[src/rtl/cr16_pkg.sv]
// Types and default widths shared by the register-file readback logic and the datapath.
package cr16_pkg;

   localparam int unsigned CR16_DATA_WIDTH = 16;
   localparam int unsigned CR16_SEL_WIDTH  = 4;

   typedef enum logic [2:0] {
      IDLE,
      SELECT,
      CAPTURE,
      PRESENT,
      DONE
   } readback_state_t;

endpackage

[src/rtl/fibonacci_reference_gen.sv]
// Fibonacci reference sequence (1, 1, 2, 3, ...) with wrap-around addition.
module fibonacci_reference_gen
   import cr16_pkg::*;
#(
   parameter int unsigned DATA_WIDTH = CR16_DATA_WIDTH
) (
   input  logic                  I_CLK,
   input  logic                  I_RESET,
   input  logic                  I_INIT,
   input  logic                  I_ADVANCE,
   output logic [DATA_WIDTH-1:0] O_EXPECTED
);

   logic [DATA_WIDTH-1:0] ref_a_q;
   logic [DATA_WIDTH-1:0] ref_b_q;

   always_ff @(posedge I_CLK) begin
      if (I_RESET) begin
         ref_a_q <= '0;
         ref_b_q <= '0;
      end else if (I_INIT) begin
         ref_a_q <= DATA_WIDTH'(1);
         ref_b_q <= DATA_WIDTH'(1);
      end else if (I_ADVANCE) begin
         ref_a_q <= ref_b_q;
         ref_b_q <= ref_a_q + ref_b_q;
      end
   end

   assign O_EXPECTED = ref_a_q;

endmodule

[src/rtl/datapath_readback.sv]
// Scans datapath registers FIRST_REG..LAST_REG through read port A, streams each word over
// valid/ready and flags the first word that differs from the Fibonacci reference.
module datapath_readback
   import cr16_pkg::*;
#(
   parameter int unsigned DATA_WIDTH = CR16_DATA_WIDTH,
   parameter int unsigned SEL_WIDTH  = CR16_SEL_WIDTH,
   parameter int unsigned FIRST_REG  = 0,
   parameter int unsigned LAST_REG   = 7
) (
   input  logic                  I_CLK,
   input  logic                  I_RESET,
   input  logic                  I_START,
   input  logic                  I_READY,
   input  logic [DATA_WIDTH-1:0] I_REG_DATA,
   output logic [SEL_WIDTH-1:0]  O_REG_A_SELECT,
   output logic [DATA_WIDTH-1:0] O_DATA,
   output logic [SEL_WIDTH-1:0]  O_INDEX,
   output logic                  O_VALID,
   output logic                  O_BUSY,
   output logic                  O_DONE,
   output logic                  O_MISMATCH,
   output logic [SEL_WIDTH-1:0]  O_MISMATCH_INDEX
);

   if (!(FIRST_REG <= LAST_REG && LAST_REG < (1 << SEL_WIDTH))) begin : g_bad_range
      $error("datapath_readback: need FIRST_REG <= LAST_REG < 2**SEL_WIDTH");
   end

   localparam logic [SEL_WIDTH-1:0] FIRST_SEL = SEL_WIDTH'(FIRST_REG);
   localparam logic [SEL_WIDTH-1:0] LAST_SEL  = SEL_WIDTH'(LAST_REG);

   readback_state_t       state_q, state_d;
   logic [SEL_WIDTH-1:0]  index_q, index_d;
   logic [DATA_WIDTH-1:0] data_q, data_d;
   logic [SEL_WIDTH-1:0]  out_index_q, out_index_d;
   logic                  valid_q, valid_d;
   logic                  mism_q, mism_d;
   logic [SEL_WIDTH-1:0]  mism_index_q, mism_index_d;
   logic                  ref_init;
   logic                  ref_advance;
   logic [DATA_WIDTH-1:0] expected;

   fibonacci_reference_gen #(
      .DATA_WIDTH (DATA_WIDTH)
   ) u_ref (
      .I_CLK      (I_CLK),
      .I_RESET    (I_RESET),
      .I_INIT     (ref_init),
      .I_ADVANCE  (ref_advance),
      .O_EXPECTED (expected)
   );

   always_ff @(posedge I_CLK) begin
      if (I_RESET) begin
         state_q      <= IDLE;
         index_q      <= '0;
         data_q       <= '0;
         out_index_q  <= '0;
         valid_q      <= 1'b0;
         mism_q       <= 1'b0;
         mism_index_q <= '0;
      end else begin
         state_q      <= state_d;
         index_q      <= index_d;
         data_q       <= data_d;
         out_index_q  <= out_index_d;
         valid_q      <= valid_d;
         mism_q       <= mism_d;
         mism_index_q <= mism_index_d;
      end
   end

   always_comb begin
      state_d      = state_q;
      index_d      = index_q;
      data_d       = data_q;
      out_index_d  = out_index_q;
      valid_d      = valid_q;
      mism_d       = mism_q;
      mism_index_d = mism_index_q;
      ref_init     = 1'b0;
      ref_advance  = 1'b0;
      unique case (state_q)
         IDLE: begin
            if (I_START) begin
               index_d      = FIRST_SEL;
               mism_d       = 1'b0;
               mism_index_d = '0;
               ref_init     = 1'b1;
               state_d      = SELECT;
            end
         end
         // Read mux settles for one cycle before the data is sampled.
         SELECT: state_d = CAPTURE;
         CAPTURE: begin
            data_d      = I_REG_DATA;
            out_index_d = index_q;
            valid_d     = 1'b1;
            if (I_REG_DATA != expected && !mism_q) begin
               mism_d       = 1'b1;
               mism_index_d = index_q;
            end
            state_d = PRESENT;
         end
         PRESENT: begin
            if (I_READY) begin
               valid_d = 1'b0;
               if (index_q == LAST_SEL) begin
                  state_d = DONE;
               end else begin
                  index_d     = index_q + 1'b1;
                  ref_advance = 1'b1;
                  state_d     = SELECT;
               end
            end
         end
         DONE:    state_d = IDLE;
         default: state_d = IDLE;
      endcase
   end

   // The index register doubles as the registered port-A select.
   assign O_REG_A_SELECT   = index_q;
   assign O_DATA           = data_q;
   assign O_INDEX          = out_index_q;
   assign O_VALID          = valid_q;
   assign O_BUSY           = (state_q != IDLE);
   assign O_DONE           = (state_q == DONE);
   assign O_MISMATCH       = mism_q;
   assign O_MISMATCH_INDEX = mism_index_q;

endmodule

[config.mk]
export PLATFORM = asap7
export DESIGN_NAME = datapath_readback
export DESIGN_NICKNAME = d
export VERILOG_FILES = /design/src/rtl/cr16_pkg.sv /design/src/rtl/fibonacci_reference_gen.sv /design/src/rtl/datapath_readback.sv
export SDC_FILE = /design/constraint.sdc
export NUM_CORES = 1
export LEC_CHECK = 0
export BUFFER_PORTS_ARGS = -buffer_cell BUFx2_ASAP7_75t_R
export CORE_AREA = 1 1 13.4 13.6
export CORNER = TC
export CTS_BUF_LIST = BUFx8_ASAP7_75t_R
export CTS_CLUSTER_DIAMETER = 30
export DETAILED_ROUTE_END_ITERATION = 10
export DIE_AREA = 0 0 14.4 14.6
export GPL_TIMING_DRIVEN = 0
export PLACE_DENSITY = 0.59
export RECOVER_POWER = 50
export SLEW_MARGIN = 20
export SYNTH_ARGS = -nofsm -noshare
export SYNTH_HDL_FRONTEND = slang
export SYNTH_HIERARCHICAL = 1
export SYNTH_MINIMUM_KEEP_SIZE = 0
export SYNTH_SLANG_ARGS = --single-unit
[constraint.sdc]
# times in ps, capacitances in fF
create_clock -name I_CLK -period 895 [get_ports I_CLK]
set_input_delay 44.75 -clock I_CLK [delete_from_list [all_inputs] [get_ports I_CLK]]
set_output_delay 44.75 -clock I_CLK [all_outputs]
set_load 10 [all_outputs]
# Word level (Yosys, flattened, before mapping)
# Cells that the tools add are included.
# op_classes
add_sub_neg	2
n_eq_ne	10
muxes	24
n_reduce_logical	13
# ops
operator	count
$add A16 B16 Y16	1
$mux W4	4
$ne A16 B16 Y1	1
$pmux W4 S2	2
$mux W1	12
$pmux W3 S4	1
$mux W3	3
$ne A2 B2 Y1 const B	4
$reduce_bool A2 Y1	4
$eq A3 B2 Y1 const B	2
$add A4 B1 Y4 const B	1
$eq A4 B3 Y1 const B	1
$pmux W1 S2	2
$reduce_and A2 Y1	2
$reduce_and A4 Y1	1
$eq A3 B1 Y1 const B	1
$eq A3 B3 Y1 const B	1
$logic_not A3 Y1	1
$reduce_and A3 Y1	1
$reduce_bool A3 Y1	1
$reduce_or A2 Y1	1
$logic_and A1 B1 Y1	1
$logic_not A1 Y1	1
# word_totals
regBits	65
input_bits	20
elab_cells	60

# Logic depth before layout (Yosys ltp)
# Gate-level depths: netlist of run 1.
# logic_depth
ltp_word	6
depth_mapped	10

# Hierarchy
# Netlist of run 1, hierarchy kept.
# modules_own_cells
module	instances	cells_per_inst	area_each_um2	seq_area_each_um2
fibonacci_reference_gen	1	280	35.429	9.331
datapath_readback	1	193	24.669	9.623

# Least setup slack after synthesis of run 1
# Ideal clock, no wire load.
# synth_timing
path_kind	register to register
from	reg u_ref.ref_b_q[1]
to	reg u_ref.ref_b_q[14]
setup_time_ps	20.6
arrival_ps	334.1
slack_ps	540.3
stages_incl_launch_ff	10
synth_period_minus_slack_ps	354.7
path_cell_list	DFFHQNx1 INVx1 FAx1 MAJx2 OA211x2 OR4x1 AND4x2 OA211x2 OR4x1 NAND2x1
# synth_between
elab_chain_cells	1
# synth_lines
item	line	source
start: declaration	fibonacci_reference_gen.sv:15	logic [DATA_WIDTH-1:0] ref_b_q;
start signal: assignment	fibonacci_reference_gen.sv:26	ref_b_q <= ref_a_q + ref_b_q;
$add A16 B16 Y16	fibonacci_reference_gen.sv:26	
# Every way passes these cells.
# A chain may end at the register's enable or synchronous reset.

# Worst setup path in the final report of run 1
# Same ends and word-level chain as after synthesis.

==> results of run 1 <==
## registers in the layout, summed over array words and instances (netlist names), 3 cells and up
signal / flops
O_INDEX: 4
O_DATA: 16
O_REG_A_SELECT: 4
O_MISMATCH_INDEX: 4
u_ref/O_EXPECTED: 16
state_q: 3
u_ref/ref_b_q: 16
## final timing paths
check	from	endpoint	slack [ps]
setup / recovery	u_ref/ref_b_q[1]	u_ref/ref_b_q[14]	520
hold / removal	I_READY	state_q[1]	22
setup reg to reg	u_ref/ref_b_q[1]	u_ref/ref_b_q[14]	520
hold reg to reg	O_REG_A_SELECT[3]	O_REG_A_SELECT[3]	63
## cell families after synthesis
family,after synthesis,share of synthesized area
simple gates,148,0.232
compound gates,115,0.228
buf+inv,92,0.0856
flops,65,0.315
xor+xnor,43,0.116
fa+ha+maj,10,0.0230
## worst max-delay path, cell delays in order (launching register included)
cell      delay, ps
DFFHQNx1         63
INVx1            26
FAx1             34
MAJx2            38
OA211x2          35
OR4x1            46
AND4x2           30
OA21x2           26
OR5x1            49
NAND2x1          13
## routing by layer
| metal | up-vias | GRT usage | part of all wire |
|---|---|---|---|
| M1 | 1721 | - | - |
| M2 | 2302 | 0.165 | 0.41 |
| M3 | 199 | 0.148 | 0.49 |
| M4 | 39 | 0.0208 | 0.068 |
| M5 | 0 | 0.0243 | 0.029 |
| M6 | 0 | 0 | 0 |
| M7 | - | 0 | 0 |
## Yosys cell counts (6+ instances only)
| library cell | n |
|---|---|
| AND2x2 | 12 |
| AND3x1 | 16 |
| AO21x1 | 7 |
| AOI21x1 | 12 |
| BUFx2 | 27 |
| BUFx3 | 6 |
| DFFHQNx1 | 65 |
| INVx1 | 58 |
| MAJx2 | 9 |
| NAND2x1 | 56 |
| NOR2x1 | 8 |
| OA211x2 | 48 |
| OA21x2 | 20 |
| OAI21x1 | 13 |
| OR2x2 | 12 |
| OR3x1 | 13 |
| OR4x1 | 12 |
| XNOR2x2 | 13 |
| XOR2x2 | 26 |
## power by group through the flow
| stage | logic [µW] | registers, µW | clock network [µW] |
|---|---|---|---|
| after detailed placement | 39.1 | 97.3 | 0 |
| after floorplan | 31.0 | 96.9 | 0 |
| after global placement | 39.0 | 97.3 | 0 |
| after CTS | 39.3 | 94.6 | 75.4 |
| after global routing | 40.4 | 94.7 | 78.2 |
| final | 38.8 | 94.6 | 74.7 |
## stage by stage
stage                     setup WS [ps]  area [µm²]  hold slack [ps]
after floorplan                     540        60.1             55.1
after global placement              521        66.5             62.0
after detailed placement            518        66.5             62.8
after CTS                           520        68.7             21.0
after global routing                509        68.5             21.2
final                               520        68.5             22.4
## final cells by class
class / count / area (µm²)
Fill cell: 804 / 85.1
Multi-Input combinational cell: 316 / 35.9
Sequential cell: 65 / 19.0
Timing Repair Buffer: 51 / 3.72
Tap cell: 92 / 2.68
Buffer: 34 / 2.57
Inverter: 58 / 2.54
Clock buffer: 10 / 1.75
Clock inverter: 6 / 0.408
==> flow_metrics.tcl, run 1 <==
set metrics [dict create \
    status "finished, final reports clean" \
    antenna_cells 0 \
    critPathLaunchType "register" \
    rsz0062_at_grt "no" \
    layout_min_cycle_time_ps 375 \
    place_inst 616 \
    synthToLayoutAreaGrowth_pct 14.0 \
    peakVddDrop_v 0.000745 \
    clkPwrFrac 0.359 \
    io_pins 52 \
    p_seq_frac 0.455 \
    num_rows 46 \
    relSlewSlack 0.769 \
    viasPerCell 6.74 \
    gp_congestion 0.535 \
    die_area_um2 210 \
    power_uw 208 \
    min_path_type "input port to register" \
    wirelength_mm 1.25 \
    netlist.area_leader.share 0.315 \
    cts-resized-gates 0 \
    htree_levels 3 \
    p_sw_uw 61.9 \
    ff2ff_path_depth 9 \
    synth_nets 494 \
    wire_per_inst_um 1.98 \
    cts_setup_buffers 0 \
    syn_area_um2 60.1 \
    worstSkewPairLatency_ps 54 \
    final_common_cell "BUFx2" \
    switching_share 0.298 \
    grt_pass1_wl_mm 1.97 \
    synthCells 473 \
    max_cap_viol_count 0 \
    cts_made_buffers 9 \
    final_util 0.446 \
    m4WireLength_um 85 \
    worstSetupPathType "register to register" \
    synth-seq-cells 65 \
    drt-initial-drc-count 88 \
    synth_top_cell_by_area "DFFHQNx1" \
    mostFrequentLayoutCells "BUFx2, DFFHQNx1, INVx1" \
    cp_max_fo 4 \
    place_hpwl_um 978 \
    cellLeakagePower_uw 0.0666 \
    grt_pass1_vias 4016 \
    tritoncts "built" \
    route.detailed.drc 0 \
    netlist_top_cells_area "DFFHQNx1, OA211x2, NAND2x1, XOR2x2, INVx1" \
    cts-root-buf "BUFx8" \
    tightest_slew_ps 74.1 \
    num-nets-final 556 \
    clock-sinks 65 \
    yosys_warnings 33 \
    crit_path_end_kind "register" \
    ant_nets 0 \
    die_h_um 14.6 \
    core-area_um2 154 \
    m3WireLength_um 615 \
    overflow 0 \
    die_w_um 14.4 \
    final_layout_size_suffix_gt1_frac 0.461 \
    m2_length_um 517 \
    internal_power_uw 146 \
    hold-path-cell-count 3 \
    combPwrFrac 0.187 \
    first_pass_iters 4 \
    vias 4261 \
    slew_viol_final 0 \
    synth-seq-area-share 0.315 \
    cts_buffer_depth 2 \
    worstPathArrival_ps 416 \
    fin_skew_ps 3.29 \
    power_density_mw_per_mm2 3040 \
    min_period_over_period 0.419 \
    setup_violations 0 \
    final_cell_count_no_fill 632 \
    portBuffers 51 \
    async_flop_share 0 \
    cp.required_ps 936 \
    clock.fmax_mhz 2670 \
    start_util 0.391 \
    grt.total_usage 0.0739 \
    tns_ps 0 \
    ctsHoldBuffers 0 \
    synth_area_per_cell_um2 0.127 \
    hold_viol 0 \
    synthFlopType "DFFHQNx1" \
    yosysUniqueCellTypes 41 \
    grt_max_degree 12 \
    clk_pin_slew_ps 16 \
]
No activity file was read; power rests on OpenSTA's default activity.
==> run 2, diff against run 1 <==
==> constraint.sdc (replaced) <==
# times in ps, capacitances in fF
create_clock -name I_CLK -period 350 [get_ports I_CLK]
set_input_delay 17.5 -clock I_CLK [delete_from_list [all_inputs] [get_ports I_CLK]]
set_output_delay 17.5 -clock I_CLK [all_outputs]
set_load 10 [all_outputs]
==> flow_metrics.tcl, run 2 (synthesis results as in run 1) <==
set metrics [dict create \
    startpoint "u_ref/ref_b_q[1]" \
    cts-root-buf "BUFx8" \
    place_hpwl_um 980 \
    worstPathArrival_ps 389 \
    place_inst 616 \
    io_pins 52 \
    grt_pass1_vias 4225 \
    tritoncts "built" \
    overflow 0 \
    setup_violations 0 \
    r2r_start "u_ref/ref_b_q[1]" \
    grt_pass1_wl_mm 2.04 \
    portBuffers 51 \
    wirelength_mm 1.26 \
    r2r_slack_ps 1 \
    final_common_cell "BUFx2" \
    vias 4411 \
    tightest_slew_ps 83.7 \
    crit_path_end "u_ref/ref_b_q[14]" \
    ant_nets 0 \
    max_cap_viol_count 0 \
    final_area_um2 70.2 \
    first_pass_iters 4 \
    grt_max_degree 12 \
    min_period_over_period 0.997 \
    cp_max_fo 4 \
    crit_path_end_kind "register" \
    layout_min_cycle_time_ps 349 \
    worstSetupPathType "register to register" \
    critPathLaunchType "register" \
    num-nets-final 579 \
    cts_made_buffers 9 \
    die_area_um2 210 \
    die_w_um 14.4 \
    clock.fmax_mhz 2870 \
    final_util 0.457 \
    fin_ws_ps 1.14 \
    viasPerCell 6.73 \
    final_cell_count_no_fill 655 \
    num_rows 46 \
    clock-sinks 65 \
    rsz0062_at_grt "yes" \
    gp_congestion 0.535 \
    worstSkewPairLatency_ps 54 \
    core-area_um2 154 \
    final_layout_size_suffix_gt1_frac 0.488 \
    clk_pin_slew_ps 16 \
    cellLeakagePower_uw 0.0691 \
    antenna_cells 0 \
    slew_viol_final 0 \
    status "finished, final reports clean" \
    start_util 0.391 \
    synthToLayoutAreaGrowth_pct 16.9 \
    place_ws_ps -25.5 \
    fin_skew_ps 3.74 \
    relSlewSlack 0.738 \
    die_h_um 14.6 \
    drt-initial-drc-count 76 \
    power_uw 527 \
    htree_levels 3 \
    peakVddDrop_v 0.00209 \
    cp.required_ps 390 \
    mostFrequentLayoutCells "BUFx2, DFFHQNx1, INVx1, NAND2x1, OA211x2" \
    grt.total_usage 0.0754 \
    placed_cell_area_um2 66.5 \
    min_path_type "input port to register" \
    route.detailed.drc 0 \
    ff2ff_path_depth 9 \
    r2r_end "u_ref/ref_b_q[14]" \
    wire_per_inst_um 1.93 \
    hold_viol 0 \
    cts_buffer_depth 2 \
    power_density_mw_per_mm2 7500 \
]
run 2: stage by stage:
stage,hold WS [ps],TNS (ps)
5_1_grt,-0.0896,-9.90
3_3_place_gp,53.7,-73.7
6_report,1.06,0
3_5_place_dp,52.9,-106
2_1_floorplan,27.9,-2.71
4_1_cts,0.551,-6.16
run 2: how the worst min path moves through the flow:
stage,from,slack (ps),depth (start not counted),end
6_report,I_REG_DATA[9],1,2,O_DATA[9]
2_1_floorplan,I_RESET,28,2,O_MISMATCH_INDEX[3]
3_3_place_gp,I_READY,54,3,state_q[1]
4_1_cts,I_REG_DATA[9],0.6,2,O_DATA[9]
3_5_place_dp,I_READY,53,3,state_q[1]
5_1_grt,I_REG_DATA[9],-0.09,2,O_DATA[9]
run 2: power breakdown:
part	internal [µW]	leakage [µW]	switching (µW)
Sequential	235	0.0144	6.75
Clock	93.3	0.00258	88.1
Combinational	39.9	0.0522	64.1
run 2: worst max-delay path: stages, from the launching register on:
cell and delay, ps:
DFFHQNx1 58, INVx2 17, FAx1 28, MAJx2 37, OA211x2 35, OR4x1 45
AND4x2 28, OA211x2 33, OR4x1 40, NAND2x1 14
run 2: timing repair:
| action | CTS | global route |
|---|---|---|
| endpoints found under the setup margin | 17 | 24 |
| setup buffers | 4 | 3 |
| gates cloned | 0 | 0 |
| gates resized for setup | 3 | 5 |
| hold buffers | 15 | 1 |
| hold endpoints to repair | 15 | 1 |
| pin swaps | 3 | 2 |
run 2: routing by layer:
layer	GRT usage	up-vias	routed length [µm]	part of all wire
M7	0	-	0	0
M6	0	0	0	0
M5	0.0241	0	33	0.026
M4	0.0194	38	67	0.053
M3	0.151	169	626	0.50
M2	0.171	2438	534	0.42
M1	-	1766	-	-
run 2: cell type report:
class / count / area [µm²]
buffer: 34 / 2.62
fill: 773 / 83.3
clock buffer: 9 / 1.57
sequential: 65 / 19.0
multi-input combinational: 316 / 35.9
tap: 92 / 2.68
timing repair buffer: 74 / 5.50
clock inverter: 7 / 0.452
inverter: 58 / 2.58
==> run 3, diff against run 2 <==
--- a/config.mk
+++ b/config.mk
@@ -5,7 +5,7 @@
 export SDC_FILE = /design/constraint.sdc
 export NUM_CORES = 1
 export LEC_CHECK = 0
-export BUFFER_PORTS_ARGS = -buffer_cell BUFx2_ASAP7_75t_R
+export BUFFER_PORTS_ARGS = -buffer_cell BUFx3_ASAP7_75t_R
 export CORE_AREA = 1 1 13.4 13.6
 export CORNER = TC
 export CTS_BUF_LIST = BUFx8_ASAP7_75t_R
==> constraint.sdc (replaced) <==
# times in ps, capacitances in fF
create_clock -name I_CLK -period 440 [get_ports I_CLK]
set_input_delay 22 -clock I_CLK [delete_from_list [all_inputs] [get_ports I_CLK]]
set_output_delay 22 -clock I_CLK [all_outputs]
set_load 10 [all_outputs]
==> flow_metrics.tcl, run 3 (synthesis results as in run 1) <==
set metrics [dict create \
    multiInputGateArea_um2 35.9 \
    cp.required_ps 480 \
    clock-sinks 65 \
    power_density_mw_per_mm2 6040 \
    crit_path_end "u_ref/ref_b_q[14]" \
    overflow 0 \
    num_rows 46 \
    wire_per_inst_um 1.93 \
    first_pass_iters 2 \
    portBuffers 51 \
    gp_congestion 0.540 \
    tritoncts "built" \
    tightest_slew_ps 73.7 \
    io_pins 52 \
    clock.fmax_mhz 2640 \
    final_common_cell "BUFx2" \
    cts_buffer_depth 2 \
    setup_violations 0 \
    viasPerCell 6.79 \
    relSlewSlack 0.770 \
    grt_max_degree 11 \
    critPathLaunchType "register" \
    cp_max_fo 4 \
    layout_min_cycle_time_ps 379 \
    die_w_um 14.4 \
    final_layout_size_suffix_gt1_frac 0.473 \
    ff2ff_path_depth 9 \
    clk_pin_slew_ps 15 \
    antenna_cells 0 \
    max_cap_viol_count 0 \
    clkPwrFrac 0.347 \
    cts-root-buf "BUFx8" \
    cts_made_buffers 9 \
    die_area_um2 210 \
    min_path_type "input port to register" \
    power_uw 420 \
    status "finished, final reports clean" \
    hold_viol 0 \
    worstPathArrival_ps 419 \
    regArea_um2 19.0 \
    drt-initial-drc-count 88 \
    fin_skew_ps 3.09 \
    p_seq_frac 0.458 \
    min_period_over_period 0.862 \
    worstSetupPathType "register to register" \
    slew_viol_final 0 \
    rsz0062_at_grt "no" \
    fill_cells 830 \
    die_h_um 14.6 \
    mostFrequentLayoutCells "BUFx2, DFFHQNx1, INVx1" \
    crit_path_end_kind "register" \
    worstSkewPairLatency_ps 53 \
    grt_pass1_vias 4168 \
    htree_levels 3 \
    synthToLayoutAreaGrowth_pct 15.7 \
    route.detailed.drc 0 \
    wirelength_mm 1.24 \
    cts_setup_buffers 0 \
    num-nets-final 568 \
    r2r_end "u_ref/ref_b_q[14]" \
    r2r_start "u_ref/ref_b_q[1]" \
    start_util 0.391 \
    grt_pass1_wl_mm 1.98 \
    final_util 0.453 \
    peakVddDrop_v 0.00233 \
    vias 4362 \
    ant_nets 0 \
    core-area_um2 154 \
    startpoint "u_ref/ref_b_q[1]" \
    grt.total_usage 0.0743 \
    tns_ps 0 \
    p_sw_uw 122 \
    cellLeakagePower_uw 0.0680 \
    combPwrFrac 0.195 \
    switching_share 0.291 \
    r2r_slack_ps 61 \
    internal_power_uw 298 \
    place_hpwl_um 977 \
]
## run 3: worst min path at each step
| stage | cells past startpoint | slack, ps | from | to |
|---|---|---|---|---|
| floorplan | 2 | 32 | I_RESET | O_MISMATCH_INDEX[3] |
| global placement | 3 | 54 | I_READY | state_q[1] |
| detailed placement | 3 | 54 | I_READY | state_q[1] |
| CTS | 2 | 0.4 | I_REG_DATA[12] | O_DATA[12] |
| global route | 2 | 0.4 | I_REG_DATA[8] | O_DATA[8] |
| finish | 2 | 3 | I_REG_DATA[7] | O_DATA[7] |
## run 3: power groups by stage
| stage | clock, µW | sequential [µW] | combinational [µW] |
|---|---|---|---|
| finish | 146 | 193 | 81.8 |
| global route | 153 | 193 | 85.1 |
| CTS | 147 | 193 | 84.7 |
| detailed placement | 0 | 198 | 83.0 |
| global placement | 0 | 198 | 82.6 |
| floorplan | 0 | 197 | 63.0 |
## run 3: per-layer routing
metal	track usage	wire length, µm
M5	0.0223	30
M6	0	0
M3	0.149	610
M7	0	0
M2	0.168	524
M4	0.0217	77
## run 3: layout make-up
cell class | count | share of cell area
repair buffers | 63 | 0.0701
plain buffers | 34 | 0.0373
clock inverters | 4 | 0.00357
multi-input cells | 316 | 0.516
well taps | 92 | 0.0386
clock buffers | 10 | 0.0252
flip-flops and latches | 65 | 0.273
inverters | 58 | 0.0365
## run 3: stage by stage
step | instances | cell area, µm² | setup slack [ps] | hold WS (ps)
final | 642 | 69.5 | 60.7 | 3.26
after global routing | 642 | 69.5 | 55.8 | 0.434
after CTS | 640 | 70.0 | 63.9 | 0.394
after detailed placement | 616 | 67.2 | 63.2 | 54.0
after global placement | 616 | 67.2 | 65.7 | 54.5
after floorplan | 473 | 60.1 | 85.3 | 32.4
## run 3: worst max-delay path, stage by stage, from the launching register on
cell	delay, ps
DFFHQNx1	64
INVx1	27
FAx1	34
MAJx2	38
OA211x2	34
OR4x1	48
AND4x2	31
OA211x2	33
OR4x1	40
NAND2x1	14
## run 3: what timing repair did
| action | CTS | global route |
|---|---|---|
| resized for setup | 0 | 0 |
| endpoints found under the hold margin | 12 | 2 |
| hold buffers | 10 | 2 |
